$ cat src/rtl/seq_detect_param.sv
// Serial bit-pattern detector with a runtime-loadable pattern and don't-care mask.
// Supports overlapping and non-overlapping matches and keeps a saturating match counter.
module seq_detect_param #(
  parameter int PAT_W = 4,
  parameter int CNT_W = 8
) (
  input  logic             clock,
  input  logic             reset,
  input  logic             bit_in,
  input  logic             bit_valid,
  input  logic             pat_load,
  input  logic [PAT_W-1:0] pat_in,
  input  logic [PAT_W-1:0] pat_mask,
  input  logic             overlap_en,
  input  logic             count_clr,
  output logic             armed,
  output logic             outFlag,
  output logic [CNT_W-1:0] match_count,
  output logic             count_sat
);

  localparam int FILL_W = $clog2(PAT_W + 1);

  typedef enum logic [1:0] {
    IDLE = 2'd0,
    FILL = 2'd1,
    HUNT = 2'd2
  } state_t;

  state_t             state_q;
  logic [PAT_W-1:0]   window_q;
  logic [PAT_W-1:0]   pattern_q;
  logic [PAT_W-1:0]   mask_q;
  logic [FILL_W-1:0]  fill_q;
  logic               out_flag_q;
  logic [CNT_W-1:0]   count_q;
  logic               count_sat_q;

  logic [PAT_W-1:0]   window_d;
  logic [CNT_W-1:0]   count_d;
  logic               shift_en;
  logic               full_d;
  logic               match_d;

  // A load takes precedence over the bit presented in the same cycle.
  assign window_d = {window_q[PAT_W-2:0], bit_in};
  assign shift_en = bit_valid && !pat_load && (state_q != IDLE);
  assign full_d   = (state_q == HUNT) || (fill_q == FILL_W'(PAT_W - 1));
  assign match_d  = shift_en && full_d &&
                    ((~(window_d ^ pattern_q) & mask_q) == mask_q);

  always_comb begin
    count_d = count_q;
    if (count_clr) begin
      count_d = '0;
    end else if (match_d && (count_q != {CNT_W{1'b1}})) begin
      count_d = count_q + CNT_W'(1);
    end
  end

  always_ff @(posedge clock) begin
    if (!reset) begin
      state_q     <= IDLE;
      window_q    <= '0;
      fill_q      <= '0;
      pattern_q   <= '0;
      mask_q      <= '0;
      out_flag_q  <= 1'b0;
      count_q     <= '0;
      count_sat_q <= 1'b0;
    end else begin
      out_flag_q  <= match_d;
      count_q     <= count_d;
      count_sat_q <= &count_d;
      if (pat_load) begin
        pattern_q <= pat_in;
        mask_q    <= pat_mask;
        window_q  <= '0;
        fill_q    <= '0;
        state_q   <= FILL;
      end else if (shift_en) begin
        window_q <= window_d;
        if (match_d && !overlap_en) begin
          // Non-overlapping: demand a completely fresh pattern's worth of bits.
          state_q <= FILL;
          fill_q  <= '0;
        end else if (state_q == FILL) begin
          fill_q <= fill_q + FILL_W'(1);
          if (full_d) begin
            state_q <= HUNT;
          end
        end
      end
    end
  end

  assign armed       = (state_q != IDLE);
  assign outFlag     = out_flag_q;
  assign match_count = count_q;
  assign count_sat   = count_sat_q;

endmodule

$ cat config.mk
export PLATFORM = ihp-sg13g2
export DESIGN_NAME = seq_detect_param
export DESIGN_NICKNAME = d
export VERILOG_FILES = /design/src/rtl/seq_detect_param.sv
export SDC_FILE = /design/constraint.sdc
export NUM_CORES = 1
export LEC_CHECK = 0
export ABC_AREA = 1
export BUFFER_PORTS_ARGS = -buffer_cell sg13g2_buf_2
export CORE_UTILIZATION = 55
export DETAILED_ROUTE_END_ITERATION = 7
export PLACE_DENSITY = 0.77
export SLEW_MARGIN = 10
export SYNTH_ARGS = -nofsm -noshare
export SYNTH_HDL_FRONTEND = slang
export SYNTH_SLANG_ARGS = --single-unit
export TNS_END_PERCENT = 10
$ cat constraint.sdc
create_clock -name clock -period 1.79 [get_ports clock]
set_input_delay 0 -clock clock [delete_from_list [all_inputs] [get_ports clock]]
set_output_delay 0 -clock clock [all_outputs]
set_load 0.005 [all_outputs]
# ---- Yosys cells after proc, flatten, opt, wreduce, memory -nomap -nowiden
# Cells that the tools add are included.
dict set report classes {
  n_reduce_logical 20
  n_mux 9
  addsub 2
  bitwise_logic 4
  n_eq_ne 5
}
# cell n
set ops {}
lappend ops {{8-bit two-way mux} 2}
lappend ops {{8-bit by 1-bit adder with 8-bit output (second input constant)} 1}
lappend ops {{8-bit != test (second input constant)} 1}
lappend ops {{8-bit AND reduction} 1}
lappend ops {{2-bit nonzero test} 4}
lappend ops {{1-bit logical AND} 6}
lappend ops {{2-bit two-way mux} 3}
lappend ops {{3-bit two-way mux} 2}
lappend ops {{3-bit AND reduction} 2}
lappend ops {{3-bit nonzero test} 2}
lappend ops {{4-bit bitwise AND} 1}
lappend ops {{4-bit equality test} 1}
lappend ops {{4-bit inverter} 1}
lappend ops {{4-bit XOR} 1}
lappend ops {{3-bit by 1-bit adder with 3-bit output (second input constant)} 1}
lappend ops {{3-bit by 2-bit equality test with 1-bit output (second input constant)} 1}
lappend ops {{2-bit by 1-bit equality test with 1-bit output (second input constant)} 1}
lappend ops {{2-bit equality test (second input constant)} 1}
lappend ops {{1-bit logical NOT} 2}
lappend ops {{1-bit two-way mux} 2}
lappend ops {{2-bit AND reduction} 1}
lappend ops {{2-bit OR reduction} 1}
lappend ops {{1-bit logical OR} 1}
lappend ops {{1-bit inverter} 1}
dict set report totals {
  out_inout_bits 11
  inputBits 15
  wordCells 49
  register_bits 26
}

# ---- Depth between registers and ports, before layout
# Gate-level depths: netlist (run 1).
dict set report logic_depth {
  depth_word 9
  depth_mapped 13
  mapped_depth_nobuf 13
}

# ---- Worst setup path before layout (run 1)
# OpenSTA, ideal clock, no wires.
dict set report synth_path {
  path_kind {reg-to-reg}
  from {reg fill_q[0]}
  to {reg state_q[0]}
  period_less_slack_ps 1155
  setup_slack_ps 635
  t_arrival_ps 1028
  stages_incl_launch_ff 12
  path_buffers 0
  setup_ps 126
  t_required_ps 1664
  path_cell_list {dfrbpq_1 > nand3_1 > nand2_2 > nand2_2 > nor2_2 > nand2_2 > nor2_2 > nor2b_2 > nor2_2 > nand3_1 > o21ai_1 > a21oi_1}
}
dict set report synth_via {
  elab_chain_len 8
  word_cells_on_any_way 11
  classes_between {eq/ne (1); mux (3); reduce/logical (7)}
}
# element line
set synth_lines {}
lappend synth_lines {{start: declaration} 34} ;# logic [FILL_W-1:0] fill_q;
lappend synth_lines {{start signal: assignment} 88} ;# fill_q <= fill_q + FILL_W'(1);
lappend synth_lines {{3-bit by 2-bit equality test with 1-bit output *} 48} ;# assign full_d = (state_q == HUNT) || (fill_q == FILL_W'(PAT_W - 1));
lappend synth_lines {{1-bit logical OR *} 48}
lappend synth_lines {{1-bit logical AND (2 in a row)} 49} ;# assign match_d = shift_en && full_d &&
lappend synth_lines {{1-bit logical AND} 83} ;# if (match_d && !overlap_en) begin
lappend synth_lines {{2-bit two-way mux} 83}
lappend synth_lines {{1-bit two-way mux} 81} ;# end else if (shift_en) begin
lappend synth_lines {{1-bit two-way mux} 75} ;# if (pat_load) begin
lappend synth_lines {{end signal: assignment} 80} ;# state_q <= FILL;
lappend synth_lines {{end signal: assignment} 85} ;# state_q <= FILL;
lappend synth_lines {{end signal: assignment} 90} ;# state_q <= HUNT;
lappend synth_lines {{end: declaration} 30} ;# state_t state_q;
# Mark *: on every way between the ends. The rest lies on a longest branch, timed or not. The select of a mux whose other input is x is not followed.
# A chain may end at the register's enable or synchronous reset.

# ---- Worst setup path after layout (run 1)
# Ends and elaborated chain as after synthesis.

==> Implementation_results.wiki, run 1 <==
{| class="wikitable"
! Metric !! Value
|-
| Endpoint class of the critical path || flop
|-
| Instance count of the mapped netlist || roughly 160
|-
| Fraction of final layout cells with drive strength greater than 1 || between 10% and 20%
|-
| Origin of the critical flop-to-flop path || fill_q[0]
|-
| Share of total power in the clock network || between 10% and 20%
|-
| Maximum number of buffers from clock root to sink || 2
|-
| Source of the critical timing path || fill_q[0]
|-
| Combined buffer and inverter count along the critical path || 0
|-
| Well-Tap Cells || 0
|-
| Warning count from the yosys run || 1
|-
| Fin. Hold Viols || 0
|-
| Setup-violating endpoint count in the final report || 0
|-
| Crit path required time || roughly 1.9 ns
|-
| Floorplan core area || around 4200 sq um
|-
| Remaining Overflow, GRT || 0
|-
| Unique masters post-synth || 21
|-
| Result of the run || completed
|-
| Reg power frac || between 70% and 80%
|-
| Family with the most delay on the worst path || simple AND/OR/NAND/NOR gates
|-
| Sequence of cells on the critical path || nand3_1 > nand2_2 > nand2_2 > nor2_2 > nand2_2 > nor2_2 > nor2b_2 > nor2_2 > nand3_1 > o21ai_1 > a21oi_1
|-
| Clock Root Buffer || sg13g2_buf_2
|-
| Std-Cell Rows || 17
|-
| Last element of the critical path || state_q[0]
|-
| Pins over their fanout limit || 0
|-
| Layout overhead on the synthesized area || 28.9%
|-
| Maximum operating frequency || 0.735 GHz
|-
| # H-tree levels || 2
|-
| Layout Utilization || 73.6%
|-
| Number of inserted diodes || 0
|-
| Top library cells by usage in the layout, fill and taps aside || sg13g2_inv_1 (30), sg13g2_buf_2 (30), sg13g2_dfrbpq_1 (26), sg13g2_tiehi (26)
|-
| Pwr Density || 345 nW/um^2
|-
| Class of the tightest hold or removal check || in -> reg
|-
| Die Span Y || 101 microns
|-
| Clock latency of the later-clocked register in the worst-skew pair || 0.21 ns
|-
| Buffers added on ports || 25
|-
| Count of unresolved DRC violations after routing || 0
|-
| Routed Wire Length || between 4000 and 5000 microns
|-
| NumNets Final || 250
|-
| Number of cells on the worst hold path || 3
|-
| Max-slew violation total from the final report || 0
|-
| Setup slack of the most critical reg-to-reg path || 0.43 ns
|-
| Metal3 WL post-DR || around 1700 microns
|-
| Die width || just over 100 microns
|-
| Worst setup path category || reg -> reg
|-
| Maximum number of pins on one net before global-route repair || 9
|-
| Via count of the first global-routing pass || between 1000 and 1500
|-
| Post CTS Setup Buffer Count || 0
|-
| Total track usage || roughly 6.3%
|-
| Boundary Pins || 26
|-
| Count of max-cap constraint violations || 0
|-
| Net switching power of the design || 0.169 mW
|-
| Instance area at placement || ~2800 sq um
|-
| Tmin final || around 1.4 ns
|-
| CTS resizes || 0
|-
| Sum of negative setup slack || 0 ns
|-
| Metal2 routed wirelength after detailed routing || around 2400 microns
|-
| Final std cell area, no fill || slightly above 3000 sq um
|-
| Iteration count of the initial detailed-routing pass || 4
|-
| CTS Buf Count || 5
|-
| Main flop type after synthesis || sg13g2_dfrbpq_1
|-
| Static Leakage || roughly 85 nW
|-
| Path length in cells of the critical path || 11
|-
| Die ar. || ~10000 sq um
|-
| Kind of start point of the critical path || flop
|-
| Cell internal pwr || about 0.90 mW
|-
| Worst path slowest cell || sg13g2_dfrbpq_1
|-
| CP Data Arrival Time || 1.46 ns
|-
| Number of antenna violations at the first check in global routing || 0
|-
| Clock tree from TritonCTS || done
|-
| DR WL/cell || about 18 microns
|-
| Fraction of the cycle the final worst path needs || 76.0%
|-
| Metal4 WL post-DR || ~100 microns
|-
| Global-route wire length before repair || about 7000 microns
|-
| Initial cell density of the core || 57.1%
|-
| Part of the Yosys area used for sequential elements || 53.2%
|-
| Fraction of power spent switching nets || 15.8%
|-
| Mean post-synth cell area || between 10 and 15 sq um
|-
| Clock skew after layout || roughly 0.0033 ns
|-
| HPWL after detailed placement || between 3000 and 4000 microns
|-
| Vias/cell || around 5.1
|-
| Count of state elements after synthesis || 26
|-
| RSZ-0062 raised after global routing || no
|-
| Count of routing violations after the opening detailed-route iteration || 59
|-
| Synthesized area || 2400 sq um
|-
| Worst vdd rail ir drop || roughly 3.3 mV
|-
| RD Place Congestion || 0.508
|-
| Clock-pin slew reported for the worst setup and hold paths after clock tree synthesis || roughly 0.07 ns
|-
| Largest stage delay, worst path || around 0.24 ns
|-
| Total number of clock tree sinks || 26
|-
| Worst max-slew margin expressed relative to the limit || 91.4%
|-
| Hold buffer count at cts || 12
|-
| Actual slew at the worst max-slew pin || approximately 0.22 ns
|-
| Number of nets still failing antenna checks after routing || 0
|-
| Fraction of power consumed by combinational cells || 7.9%
|-
| Largest fanout on the critical path || 7
|-
| End of the worst register-to-register path || state_q[0]
|-
| Depth of the worst register-to-register path || 11
|-
| Vias after detailed routing || roughly 1200
|}
## worst min-delay path by stage
stage | slack, ns | end | startpoint
after global routing | 0.03 | mask_q[0] | pat_load
after detailed placement | 0.17 | pattern_q[3] | pat_in[3]
final | 0.04 | mask_q[0] | pat_load
after global placement | 0.17 | pattern_q[3] | pat_in[3]
after floorplan | 0.07 | pattern_q[0] | pat_load
after CTS | 0.005 | window_q[0] | bit_in
## metrics by stage
| step | hold WS, ns | std cells | setup slack (ns) | total power [mW] |
|---|---|---|---|---|
| 2_1_floorplan | 0.0720 | 189 | 0.635 | 0.856 |
| 3_3_place_gp | 0.170 | 214 | 0.508 | 0.878 |
| 3_5_place_dp | 0.171 | 214 | 0.459 | 0.881 |
| 4_1_cts | 0.00470 | 233 | 0.441 | 1.07 |
| 5_1_grt | 0.0347 | 235 | 0.276 | 1.10 |
| 6_report | 0.0367 | 235 | 0.429 | 1.06 |
## cells in the mapped netlist (2+ instances only)
cell / count / area (sq um)
sg13g2_xnor2_1: 2 / 29.0
sg13g2_nand3_1: 8 / 72.6
sg13g2_buf_1: 2 / 14.5
sg13g2_nand2_2: 4 / 43.5
sg13g2_nor2_1: 22 / 160
sg13g2_inv_1: 28 / 152
sg13g2_nor2_2: 4 / 43.5
sg13g2_nor3_1: 6 / 54.4
sg13g2_dfrbpq_1: 26 / 1270
sg13g2_a21oi_1: 22 / 200
sg13g2_nand2b_1: 2 / 18.1
sg13g2_o21ai_1: 15 / 136
sg13g2_nand2_1: 15 / 109
## worst register-to-register path: cells and delay by family, from the launching register on
kind            cells  stage delay, ns
compound gates      2            0.14
flops               1            0.24
simple gates        9            0.88
## power by group through the flow
| stage | Combinational [mW] | Clock, mW | Sequential, mW |
|---|---|---|---|
| 3_5_place_dp | 0.0626 | 0 | 0.818 |
| 5_1_grt | 0.0949 | 0.208 | 0.800 |
| 4_1_cts | 0.0798 | 0.186 | 0.801 |
| 6_report | 0.0844 | 0.179 | 0.802 |
| 2_1_floorplan | 0.0394 | 0 | 0.816 |
| 3_3_place_gp | 0.0607 | 0 | 0.817 |
## kinds of logic (layout without fill, tap and decap cells)
logic type	Yosys count	after routing	synth area share, %
AO/OA/AOI/OAI	37	37	14.0
flip-flops	26	26	53.2
buffers and inverters	32	78	7.73
XOR/XNOR	2	2	1.21
other	1	26	0.303
AND/OR/NAND/NOR	66	66	23.6
## per-layer routing
layer | track usage (%) | vias to the layer above | share of wire, %
Metal1 | - | 659 | -
Metal2 | 16.5 | 513 | 57
Metal3 | 9.54 | 26 | 41
Metal4 | 0 | 0 | 2.4
Metal5 | 0 | - | 0
## layout make-up
| cell class | count | area [sq um] |
|---|---|---|
| clock inverter | 2 | 10.9 |
| clock buffer | 5 | 45.4 |
| multi-input combinational | 105 | 929 |
| tie | 26 | 189 |
| timing repair buffer | 41 | 470 |
| fill | 206 | 1110 |
| inverter | 30 | 171 |
| sequential | 26 | 1270 |
## state kept, by name (all words and copies together) (netlist names)
register	cells
count_sat	1
fill_q	3
mask_q	4
match_count	8
outFlag	1
pattern_q	4
state_q	2
window_q	3
Note: power is estimated with default switching activity, not from simulation.
==> inputs of run 2 (changes only) <==
--- a/config.mk
+++ b/config.mk
@@ -7,9 +7,9 @@
 export LEC_CHECK = 0
 export ABC_AREA = 1
 export BUFFER_PORTS_ARGS = -buffer_cell sg13g2_buf_2
-export CORE_UTILIZATION = 55
+export CORE_UTILIZATION = 50
 export DETAILED_ROUTE_END_ITERATION = 7
-export PLACE_DENSITY = 0.77
+export PLACE_DENSITY = 0.73
 export SLEW_MARGIN = 10
 export SYNTH_ARGS = -nofsm -noshare
 export SYNTH_HDL_FRONTEND = slang
==> constraint.sdc (replaced) <==
create_clock -name clock -period 1.1 [get_ports clock]
set_input_delay 0 -clock clock [delete_from_list [all_inputs] [get_ports clock]]
set_output_delay 0 -clock clock [all_outputs]
set_load 0.005 [all_outputs]
==> run 2 against run 1 <==
Compared with the run above:
- the run now ends with setup timing unresolved
- non-clock buffer count is 57 higher
- clock skew is 0.0063 ns higher
- sequential share of layout area is 5.2 points lower
- register-to-register slack worse by 0.66 ns
- combinational power is 86% higher
- design area is 15% higher
- worst setup slack worse by 0.66 ns
- wire length is 20% higher
- flip-flop and latch count stayed put
- critical path depth is 1 higher
- largest cell class unchanged
- utilization is 6.9 points higher
==> Implementation_results.wiki, run 2 (synthesis gave the netlist of run 1 again) <==
{| class="wikitable"
! Metric !! Value
|-
| Worst-case hold slack || 0.0192 ns (was 0.0367 ns)
|-
| Fraction of the cycle the final worst path needs || 121% (was 76.0%)
|-
| Sum of negative setup slack || -2.12 ns (was 0 ns)
|-
| Pwr Density || 494 nW/um^2 (was 345 nW/um^2)
|-
| Maximum number of pins on one net before global-route repair || 9 (unchanged)
|-
| Well-Tap Cells || 0 (unchanged)
|-
| Clock tree from TritonCTS || done (unchanged)
|-
| Number of antenna violations at the first check in global routing || 0 (unchanged)
|-
| Count of routing violations after the opening detailed-route iteration || 64 (was 59)
|-
| NumNets Final || 307 (was 250)
|-
| Worst vdd rail ir drop || 5.81 mV (was 3.29 mV)
|-
| Origin of the critical flop-to-flop path || fill_q[2] (was fill_q[0])
|-
| WHS Endpoint || mask_q[0] (unchanged)
|-
| Clock skew after layout || 0.00956 ns (was 0.00327 ns)
|-
| RSZ-0062 raised after global routing || yes (was no)
|-
| Clock Root Buffer || sg13g2_buf_2 (unchanged)
|-
| Static Leakage || 77.5 nW (was 85.0 nW)
|-
| Number of nets still failing antenna checks after routing || 0 (unchanged)
|-
| Die Span Y || 104 microns (was 101 microns)
|-
| Tmin final || 1.33 ns (was 1.36 ns)
|-
| Result of the run || complete, but fails checks (was completed)
|-
| Largest stage delay, worst path || 0.21 ns (was 0.24 ns)
|-
| Vias/cell || 4.90 (was 5.10)
|-
| Top library cells by usage in the layout, fill and taps aside || sg13g2_buf_1 (63), sg13g2_buf_2 (31), sg13g2_inv_1 (28) (was sg13g2_inv_1 (30), sg13g2_buf_2 (30), sg13g2_dfrbpq_1 (26), sg13g2_tiehi (26))
|-
| Worst-case setup margin in the final layout || -0.233 ns (was 0.429 ns)
|-
| Count of unresolved DRC violations after routing || 0 (unchanged)
|-
| CTS Buf Count || 5 (unchanged)
|-
| Layout overhead on the synthesized area || 48.3% (was 28.9%)
|-
| Pins over their fanout limit || 0 (unchanged)
|-
| Clock latency of the later-clocked register in the worst-skew pair || 0.21 ns (about the same)
|-
| Area used by multi-input combinational logic || 1000 sq um (was 929 sq um)
|-
| Filler instances || 177 (was 206)
|-
| CP Data Arrival Time || 1.42 ns (was 1.46 ns)
|-
| HPWL after detailed placement || 3640 microns (was 3290 microns)
|-
| Endpoint class of the critical path || flop (unchanged)
|-
| Metal3 WL post-DR || 1960 microns (was 1740 microns)
|-
| Worst setup path category || reg -> reg (unchanged)
|-
| Routed Wire Length || 5120 microns (was 4270 microns)
|-
| Layout Utilization || 80.5% (was 73.6%)
|-
| Worst max-slew margin expressed relative to the limit || 92.0% (was 91.4%)
|-
| Maximum operating frequency || 0.750 GHz (was 0.735 GHz)
|-
| Most common cell after layout, fill and taps aside || sg13g2_buf_1
|-
| Remaining Overflow, GRT || 0 (unchanged)
|-
| Boundary Pins || 26 (unchanged)
|-
| DR WL/cell || 17.5 microns (was 18.1 microns)
|-
| Buffers added on ports || 25 (unchanged)
|-
| Fin. Hold Viols || 0 (unchanged)
|-
| Metal4 WL post-DR || 257 microns (was 102 microns)
|-
| Die ar. || 10900 sq um (was 10200 sq um)
|-
| Fraction of final layout cells with drive strength greater than 1 || 22.9% (was 17.9%)
|-
| Total track usage || 6.75% (was 6.27%)
|-
| Die width || 104 microns (was 101 microns)
|-
| Setup-violating endpoint count in the final report || 15 (was 0)
|-
| Metal2 routed wirelength after detailed routing || 2910 microns (was 2430 microns)
|-
| Non-filler cells, final || 292 (was 235)
|-
| End of the worst register-to-register path || count_sat (was state_q[0])
|-
| Iteration count of the initial detailed-routing pass || 4 (unchanged)
|-
| Number of inserted diodes || 0 (unchanged)
|-
| Global-route wire length before repair || 8120 microns (was 7160 microns)
|-
| Kind of start point of the critical path || flop (unchanged)
|-
| Std-Cell Rows || 17 (unchanged)
|-
| Maximum number of buffers from clock root to sink || 2 (unchanged)
|-
| RD Place Congestion || 0.484 (was 0.508)
|-
| Worst hold start || pat_mask[0] (was pat_load)
|-
| Setup WS pre-CTS || -0.152 ns (was 0.459 ns)
|-
| Floorplan core area || 4410 sq um (was 4190 sq um)
|-
| Clock-pin slew reported for the worst setup and hold paths after clock tree synthesis || 0.07 ns (about the same)
|-
| Depth of the worst register-to-register path || 12 (was 11)
|-
| Failing checks || setup timing
|-
| Crit path required time || 1.18 ns (was 1.89 ns)
|-
| Seq. cell area || 1280 sq um (was 1270 sq um)
|-
| Total number of clock tree sinks || 26 (unchanged)
|-
| Actual slew at the worst max-slew pin || 0.201 ns (was 0.216 ns)
|-
| Max-slew violation total from the final report || 0 (unchanged)
|-
| # H-tree levels || 2 (unchanged)
|-
| Vias after detailed routing || 1432 (was 1198)
|-
| Via count of the first global-routing pass || 1450 (was 1252)
|-
| Setup slack of the most critical reg-to-reg path || -0.23 ns (was 0.43 ns)
|-
| Count of max-cap constraint violations || 0 (unchanged)
|-
| Flip-flop count of the largest register after layout || 8 (unchanged)
|-
| Number of cells on the worst hold path || 3 (unchanged)
|-
| Class of the tightest hold or removal check || in -> reg (unchanged)
|-
| Initial cell density of the core || 54.3% (was 57.1%)
|-
| Sequence of cells on the critical path || inv_2 > nand3_1 > nand2_2 > nand2_2 > nor2_2 > buf_1 > nand3_1 > nor2_2 > a21oi_1 > nor2_2 > nand2_2 > nor3_2 (was nand3_1 > nand2_2 > nand2_2 > nor2_2 > nand2_2 > nor2_2 > nor2b_2 > nor2_2 > nand3_1 > o21ai_1 > a21oi_1)
|-
| Worst path slowest cell || sg13g2_dfrbpq_2 (was sg13g2_dfrbpq_1)
|-
| Cell total after placement || 256 (was 214)
|-
| Largest fanout on the critical path || 3 (was 7)
|}
## run 2: cell count changes in the layout (fill, tap and decap cells not counted), moves of 4 or more
cell,change
sg13g2_buf_1,+61
sg13g2_nor2_1,-7
sg13g2_nor2_2,+7
sg13g2_dlygate4sd3_1,-6
sg13g2_nand2_1,-5
sg13g2_nand2_2,+5
sg13g2_dfrbpq_1,-4
sg13g2_dfrbpq_2,+4
## run 2: routing by layer
metal,GRT usage (%),up-vias,part of all wire (%)
Metal1,-,772,-
Metal4,0.316,0,5.0
Metal5,0,-,0
Metal3,9.63,45,38
Metal2,18.2,615,57
## run 2: layout make-up
type	count	share of cell area [%]
tie cells	26	5.31
clock inverters	2	0.307
repair buffers	98	23.9
clock buffers	5	1.28
inverters	30	4.91
flip-flops and latches	26	36.1
multi-input cells	105	28.3
## run 2: worst max-delay path by stage
stage / start / to / slack (ns)
final: fill_q[2] / count_sat / -0.23
after global routing: fill_q[2] / state_q[0] / -0.33
after CTS: fill_q[2] / fill_q[1] / -0.12
after detailed placement: fill_q[2] / count_sat / -0.15
after global placement: fill_q[2] / count_sat / -0.06
after floorplan: fill_q[0] / state_q[0] / -0.05
## run 2: through the flow
stage	power, mW	instance area, sq um
6_report	1.75	3550
5_1_grt	1.82	3550
4_1_cts	1.75	3450
3_5_place_dp	1.45	3110
3_3_place_gp	1.44	3110
2_1_floorplan	1.39	2580
## run 2: where the power goes
| group | internal [mW] | switching (mW) | total, mW |
|---|---|---|---|
| Combinational | 0.0721 | 0.0851 | 0.157 |
| Sequential | 1.30 | 0.00773 | 1.30 |
| Clock | 0.0970 | 0.196 | 0.293 |
## run 2: what timing repair did
action                                  4_1_cts  5_1_grt
resized for setup                            10       15
endpoints found under the setup margin       13       15
hold endpoints to repair                      6        2
pin swaps                                    10       10
setup buffers                                21        2
hold buffers                                  6        2
## run 2: worst max-delay path: cells and delay by family (launching register included)
| kind | cells | cell delay (ns) |
|---|---|---|
| flops | 1 | 0.21 |
| compound gates | 1 | 0.12 |
| simple gates | 9 | 0.77 |
| buf+inv | 2 | 0.12 |
